`config.mk`:
```
export PLATFORM = ihp-sg13g2
export DESIGN_NAME = y86_wb_regfile_flat
export DESIGN_NICKNAME = d
export VERILOG_FILES = /design/src/rtl/y86_wb_regfile_if.sv /design/src/rtl/y86_wb_regfile.sv /design/src/flat_wrapper.sv
export SDC_FILE = /design/constraint.sdc
export NUM_CORES = 1
export LEC_CHECK = 0
export BUFFER_PORTS_ARGS = -buffer_cell sg13g2_buf_2
export CORE_MARGIN = 30
export CORE_UTILIZATION = 45
export CTS_CLUSTER_DIAMETER = 30
export CTS_CLUSTER_SIZE = 5
export DETAILED_ROUTE_END_ITERATION = 8
export GPL_TIMING_DRIVEN = 0
export MAX_ROUTING_LAYER = Metal4
export REMOVE_ABC_BUFFERS = 1
export SKIP_CTS_REPAIR_TIMING = 1
export SYNTH_ARGS = -nofsm -noshare
export SYNTH_HDL_FRONTEND = slang
export SYNTH_SLANG_ARGS = --single-unit
```
`constraint.sdc`:
```
create_clock -name clk -period 2 [get_ports clk]
set_clock_uncertainty 0.15 [all_clocks]
set_input_delay 0.2 -clock clk [delete_from_list [all_inputs] [get_ports clk]]
set_output_delay 0.2 -clock clk [all_outputs]
set_load 0.02 [all_outputs]
```
`src/rtl/y86_wb_regfile_if.sv`:
```
// ============================================================================
// y86_wb_regfile_if : W-stage register, read ports and status bundle
// Revision: 1.0
// ============================================================================
`default_nettype none

interface y86_wb_regfile_if #(
  parameter int CNT_W = 32
);
  logic [3:0]       w_stat;
  logic [3:0]       w_icode;
  logic [31:0]      w_valE;
  logic [31:0]      w_valM;
  logic [3:0]       w_dstE;
  logic [3:0]       w_dstM;
  logic             w_Cnd;
  logic [3:0]       srcA;
  logic [3:0]       srcB;
  logic [31:0]      valA;
  logic [31:0]      valB;
  logic [2:0]       dbg_sel;
  logic [31:0]      dbg_val;
  logic [3:0]       cpu_stat;
  logic             halted;
  logic [CNT_W-1:0] retired;

  modport master (
    output w_stat, w_icode, w_valE, w_valM, w_dstE, w_dstM, w_Cnd,
    output srcA, srcB, dbg_sel,
    input  valA, valB, dbg_val, cpu_stat, halted, retired
  );

  modport slave (
    input  w_stat, w_icode, w_valE, w_valM, w_dstE, w_dstM, w_Cnd,
    input  srcA, srcB, dbg_sel,
    output valA, valB, dbg_val, cpu_stat, halted, retired
  );
endinterface

`default_nettype wire

```
`src/rtl/y86_wb_regfile.sv`:
```
// ============================================================================
// y86_wb_regfile : Y86 writeback commit, 8-entry register file, CPU status
// Revision: 1.0
// ============================================================================
`default_nettype none

module y86_wb_regfile #(
  parameter int BYPASS = 1,
  parameter int CNT_W  = 32
) (
  input  wire                   clk,
  input  wire                   reset,
  y86_wb_regfile_if.slave       bus
);

  localparam logic [3:0] c_I_NOP    = 4'h1;
  localparam logic [3:0] c_I_RRMOVL = 4'h2;
  localparam logic [3:0] c_S_OK     = 4'h1;
  localparam logic [3:0] c_S_HLT    = 4'h2;
  localparam logic [3:0] c_S_ADR    = 4'h3;
  localparam logic [3:0] c_S_INS    = 4'h4;

  typedef enum logic [1:0] {
    ST_RUN    = 2'd0,
    ST_HALTED = 2'd1,
    ST_FAULT  = 2'd2
  } state_t;

  state_t           r_state;
  state_t           w_state_nxt;
  logic [3:0]       r_exit_stat;
  logic [31:0]      r_regs [8];
  logic [CNT_W-1:0] r_retired;

  logic             w_ce;
  logic             w_we_e;
  logic             w_we_m;
  logic             w_retire;
  logic [31:0]      w_val_a;
  logic [31:0]      w_val_b;

  // Codes 8..15 have bit 3 set: R_NONE and out-of-range codes never write.
  assign w_ce     = (r_state == ST_RUN) && (bus.w_stat == c_S_OK);
  assign w_we_e   = w_ce && !bus.w_dstE[3] && !((bus.w_icode == c_I_RRMOVL) && !bus.w_Cnd);
  assign w_we_m   = w_ce && !bus.w_dstM[3];
  assign w_retire = w_ce && (bus.w_icode != c_I_NOP);

  always_comb begin
    w_state_nxt = r_state;
    if (r_state == ST_RUN) begin
      if (bus.w_stat == c_S_HLT)
        w_state_nxt = ST_HALTED;
      else if ((bus.w_stat == c_S_ADR) || (bus.w_stat == c_S_INS))
        w_state_nxt = ST_FAULT;
    end
  end

  always_ff @(posedge clk or negedge reset) begin
    if (!reset) begin
      r_state     <= ST_RUN;
      r_exit_stat <= c_S_OK;
    end else begin
      r_state <= w_state_nxt;
      if ((r_state == ST_RUN) && (w_state_nxt != ST_RUN))
        r_exit_stat <= bus.w_stat;
    end
  end

  // E is written first so that a shared destination ends up holding valM.
  always_ff @(posedge clk or negedge reset) begin
    if (!reset) begin
      for (int i = 0; i < 8; i++)
        r_regs[i] <= '0;
    end else begin
      if (w_we_e)
        r_regs[bus.w_dstE[2:0]] <= bus.w_valE;
      if (w_we_m)
        r_regs[bus.w_dstM[2:0]] <= bus.w_valM;
    end
  end

  always_ff @(posedge clk or negedge reset) begin
    if (!reset)
      r_retired <= '0;
    else if (w_retire)
      r_retired <= r_retired + {{(CNT_W-1){1'b0}}, 1'b1};
  end

  always_comb begin
    w_val_a = bus.srcA[3] ? 32'd0 : r_regs[bus.srcA[2:0]];
    w_val_b = bus.srcB[3] ? 32'd0 : r_regs[bus.srcB[2:0]];
    if (BYPASS != 0) begin
      if (w_we_e && (bus.w_dstE == bus.srcA)) w_val_a = bus.w_valE;
      if (w_we_m && (bus.w_dstM == bus.srcA)) w_val_a = bus.w_valM;
      if (w_we_e && (bus.w_dstE == bus.srcB)) w_val_b = bus.w_valE;
      if (w_we_m && (bus.w_dstM == bus.srcB)) w_val_b = bus.w_valM;
    end
  end

  assign bus.valA     = w_val_a;
  assign bus.valB     = w_val_b;
  assign bus.dbg_val  = r_regs[bus.dbg_sel];
  assign bus.cpu_stat = (r_state == ST_RUN) ? c_S_OK : r_exit_stat;
  assign bus.halted   = (r_state != ST_RUN);
  assign bus.retired  = r_retired;

endmodule

`default_nettype wire
```
`src/flat_wrapper.sv`:
```
// flat-port wrapper written by rule: the top's interface ports become plain ports
module y86_wb_regfile_flat 
#(
  parameter int BYPASS = 1,
  parameter int CNT_W  = 32
)
  (clk, reset, bus_w_stat, bus_w_icode, bus_w_valE, bus_w_valM, bus_w_dstE, bus_w_dstM, bus_w_Cnd, bus_srcA, bus_srcB, bus_dbg_sel, bus_valA, bus_valB, bus_dbg_val, bus_cpu_stat, bus_halted, bus_retired);
  y86_wb_regfile_if #(.CNT_W(CNT_W)) bus_i ();
  input  wire clk;
  input  wire reset;
  input wire logic [$bits(bus_i.w_stat)-1:0] bus_w_stat;
  input wire logic [$bits(bus_i.w_icode)-1:0] bus_w_icode;
  input wire logic [$bits(bus_i.w_valE)-1:0] bus_w_valE;
  input wire logic [$bits(bus_i.w_valM)-1:0] bus_w_valM;
  input wire logic [$bits(bus_i.w_dstE)-1:0] bus_w_dstE;
  input wire logic [$bits(bus_i.w_dstM)-1:0] bus_w_dstM;
  input wire logic [$bits(bus_i.w_Cnd)-1:0] bus_w_Cnd;
  input wire logic [$bits(bus_i.srcA)-1:0] bus_srcA;
  input wire logic [$bits(bus_i.srcB)-1:0] bus_srcB;
  input wire logic [$bits(bus_i.dbg_sel)-1:0] bus_dbg_sel;
  output wire logic [$bits(bus_i.valA)-1:0] bus_valA;
  output wire logic [$bits(bus_i.valB)-1:0] bus_valB;
  output wire logic [$bits(bus_i.dbg_val)-1:0] bus_dbg_val;
  output wire logic [$bits(bus_i.cpu_stat)-1:0] bus_cpu_stat;
  output wire logic [$bits(bus_i.halted)-1:0] bus_halted;
  output wire logic [$bits(bus_i.retired)-1:0] bus_retired;
  assign bus_i.w_stat = bus_w_stat;
  assign bus_i.w_icode = bus_w_icode;
  assign bus_i.w_valE = bus_w_valE;
  assign bus_i.w_valM = bus_w_valM;
  assign bus_i.w_dstE = bus_w_dstE;
  assign bus_i.w_dstM = bus_w_dstM;
  assign bus_i.w_Cnd = bus_w_Cnd;
  assign bus_i.srcA = bus_srcA;
  assign bus_i.srcB = bus_srcB;
  assign bus_i.dbg_sel = bus_dbg_sel;
  assign bus_valA = bus_i.valA;
  assign bus_valB = bus_i.valB;
  assign bus_dbg_val = bus_i.dbg_val;
  assign bus_cpu_stat = bus_i.cpu_stat;
  assign bus_halted = bus_i.halted;
  assign bus_retired = bus_i.retired;
  y86_wb_regfile #(.BYPASS(BYPASS), .CNT_W(CNT_W)) u_core (.clk(clk), .reset(reset), .bus(bus_i));
endmodule
```
==> impl_metrics.json <==
{
  "max-slew-margin-rel_pct": 81.0,
  "synth_comb_area_leader": "compound AO/OA/AOI/OAI gates",
  "synth_warnings": 1,
  "die_x_um": 351,
  "wl_um": 143000,
  "metal3_usage_pct": 23.7,
  "hold_class": "primary input to flop",
  "area.growth.synth_to_final_pct": 25.8,
  "grtUsagemetal2_pct": 32.4,
  "diodes": 0,
  "synth_compound_area_share_pct": 21.4,
  "synth_common_cells": "a21oi_1, dfrbpq_1, a221oi_1, mux4_1, and2_1",
  "drive_above_1_share_pct": 24.5,
  "period_needed_ns": 2.22,
  "globalplace.congestion": 0.701,
  "synthDistinctLibCells": 30,
  "sw_frac_of_total_pct": 17.8,
  "switching_power_mw": 3.80,
  "top_usage_layer": "Metal2",
  "fin_tns_setup_ns": -6.13,
  "tap_cells": 0,
  "grt_usage_pct": 19.9,
  "worst-setup-path-type": "primary input to output port",
  "period_share_pct": 111,
  "timing_hold_violations_final": 0,
  "synthTopCellsByArea": "dfrbpq_1, mux4_1, a221oi_1, a21oi_1, a22oi_1",
  "synth-seq-cells": 294,
  "cp_data_required_time_ns": 1.65,
  "clk_transition_reported_paths_ns": 0.02,
  "viasPerCell": 8.90,
  "synth-xor-area-share_pct": 1.72,
  "synth-simple-area-share_pct": 7.94,
  "p_leak_nw": 2650,
  "fill_cells": 4184,
  "synth_most_common_cell": "a21oi_1",
  "clk_latency_ns": 0.33,
  "ys_seq_area_share_pct": 37.8,
  "grt_pass1_wl_um": 195000,
  "internal_power_mw": 17.5,
  "syn_inst": 1931,
  "synth_area_um2": 38100,
  "fin_ws_ns": -0.221,
  "antenna_found_initial": 0,
  "first_iter_violations": 3130,
  "cts_root_buffer": "buf_16",
  "initial_utilization_pct": 45.7,
  "setup_viol": 83,
  "violations": "max-fanout violations, negative setup slack",
  "ant_nets": 0,
  "synth_top_area_share_pct": 37.8,
  "worst_pin_slew_ns": 0.476,
  "critPathCaptureType": "output port",
  "synth_largest_area_cell": "dfrbpq_1",
  "arrival_ns": 1.87,
  "worst-path-max-fanout": 8,
  "drv_fanout": 1,
  "outcome": "finished with violations",
  "dieArea_um2": 123000,
  "die_h_um": 351,
  "grt_pass1_vias": 20800,
  "cts_tree": "done",
  "ios": 227,
  "htree_levels": 4,
  "portBuffers": 226,
  "wl_per_cell_um": 56.6,
  "drv_cap": 0,
  "syn_area_per_cell_um2": 19.7,
  "powerDensity_nw_per_um2": 446,
  "overflow": 0,
  "irDropWorstVdd_v": 0.00862,
  "cts_buffers": 109,
  "ys.flop_type": "dfrbpq_1",
  "cp-start-kind": "primary input",
  "dr.pass1.iters": 8,
  "vias": 22500,
  "core_area_um2": 83400,
  "dp_slack_ns": -1.41,
  "rsz0062_at_grt": "yes",
  "num-nets-final": 2556,
  "rows": 76,
  "dp_hpwl_um": 104000,
  "slew_viol_final": 0,
  "drcViolationCount": 0,
  "power_frac_seq_pct": 37.5,
  "synthMuxAreaShare_pct": 20.7,
  "fmax_mhz": 450,
  "grt_util_metal4_pct": 2.50,
  "clock_path_buffers": 3,
  "grt_max_degree": 17,
  "clkPwrFrac_pct": 56.3,
  "cts_num_sinks": 294,
  "combPwrFrac_pct": 6.1
}
## per-layer routing
| metal | wire, um | part of all wire (%) |
|---|---|---|
| Metal4 | 18800 | 13 |
| Metal5 | 0 | 0 |
| Metal2 | 58500 | 41 |
| Metal3 | 65900 | 46 |
## flip-flops by register name, summed over array words and instances (netlist names)
name and cells:
u_core.r_state 2, u_core.r_exit_stat 4, u_core.bus.retired 32, u_core.r_regs 256
## critical path, stage by stage
cell     delay, ns
buf_2         0.13
buf_2         0.18
buf_4         0.17
xor2_1        0.09
nor2_1        0.12
and4_2        0.32
buf_16        0.12
buf_16        0.08
a21oi_1       0.07
a22oi_1       0.22
buf_2         0.17
## worst paths after layout
check                           slack, ns  cells after the start                     to                   from
worst max-delay path                -0.22                     11            bus_valA[2]            bus_srcA[1]
worst min-delay path                 0.01                      3     u_core.r_regs[180]         bus_w_valM[20]
worst max register to register      -0.04                      9     u_core.r_regs[237]      u_core.r_state[0]
worst min register to register       0.12                      1  u_core.r_exit_stat[3]  u_core.r_exit_stat[3]
max in group asynchronous            0.38                      6     u_core.r_regs[224]                  reset
min in group asynchronous            0.29                      3      u_core.r_regs[89]                  reset
## metrics by stage
| step | util (%) | power (mW) | instances | hold WS, ns | area [um^2] |
|---|---|---|---|---|---|
| finish | 57.4 | 21.3 | 2532 | 0.0122 | 47900 |
| global route | 57.4 | 21.6 | 2532 | -0.000714 | 47900 |
| CTS | 54.3 | 21.2 | 2461 | -0.139 | 45300 |
| detailed placement | 47.3 | 9.27 | 2280 | 0.122 | 39400 |
| global placement | 43.6 | 9.31 | 1861 | 0.113 | 36400 |
| floorplan | - | 8.62 | 1635 | 0.102 | 34300 |
## power by group through the flow
stage                     Combinational, mW  Sequential (mW)  Clock (mW)
final                                  1.31             8.01        12.0
after global routing                   1.33             8.01        12.2
after CTS                              1.21             8.01        11.9
after detailed placement               1.20             8.07           0
after global placement                 1.17             8.14           0
after floorplan                       0.553             8.07           0
## layout make-up
cell class | count | area, um^2 | share of cell area [%]
multi-input cells | 1302 | 19900 | 41.5
flip-flops and latches | 294 | 14400 | 30.1
clock inverters | 50 | 323 | 0.674
inverters | 39 | 212 | 0.443
repair buffers | 716 | 7530 | 15.7
clock buffers | 131 | 5550 | 11.6
## cell families (layout without fill, tap and decap cells)
family / count (synthesis) / in the layout
mux: 224 / 224
xor+xnor: 45 / 45
compound gates: 718 / 718
flops: 294 / 294
simple gates: 315 / 315
buf+inv: 335 / 936
## cell usage in the layout (no fill, tap or decap), types with 2 or more instances in the layout
master         netlist  final
a21o_1               2      2
a21oi_1            324    296
a21oi_2              0     28
a221oi_1           256    256
a22oi_1            130    130
and2_1             143    140
and2_2               0      3
and4_1               4      2
and4_2               0      2
buf_1              119    274
buf_16              12    133
buf_2               91    327
buf_4               25     37
buf_8               49     43
dfrbpq_1           294    292
dfrbpq_2             0      2
dlygate4sd3_1        0     33
inv_1               39     63
inv_2                0     25
mux2_1              32     32
mux4_1             192    192
nand2_1             12     12
nand2b_1            71     70
nand3_1             22     22
nand4_1             12     12
nor2_1              12     12
nor2b_1              7      7
nor3_1               4      4
nor3_2               9      9
nor4_1               4      3
nor4_2               7      8
o21ai_1              6      6
or2_1                7      6
xnor2_1             29     29
xor2_1              16     16
No activity file was read; power rests on OpenSTA's default activity.
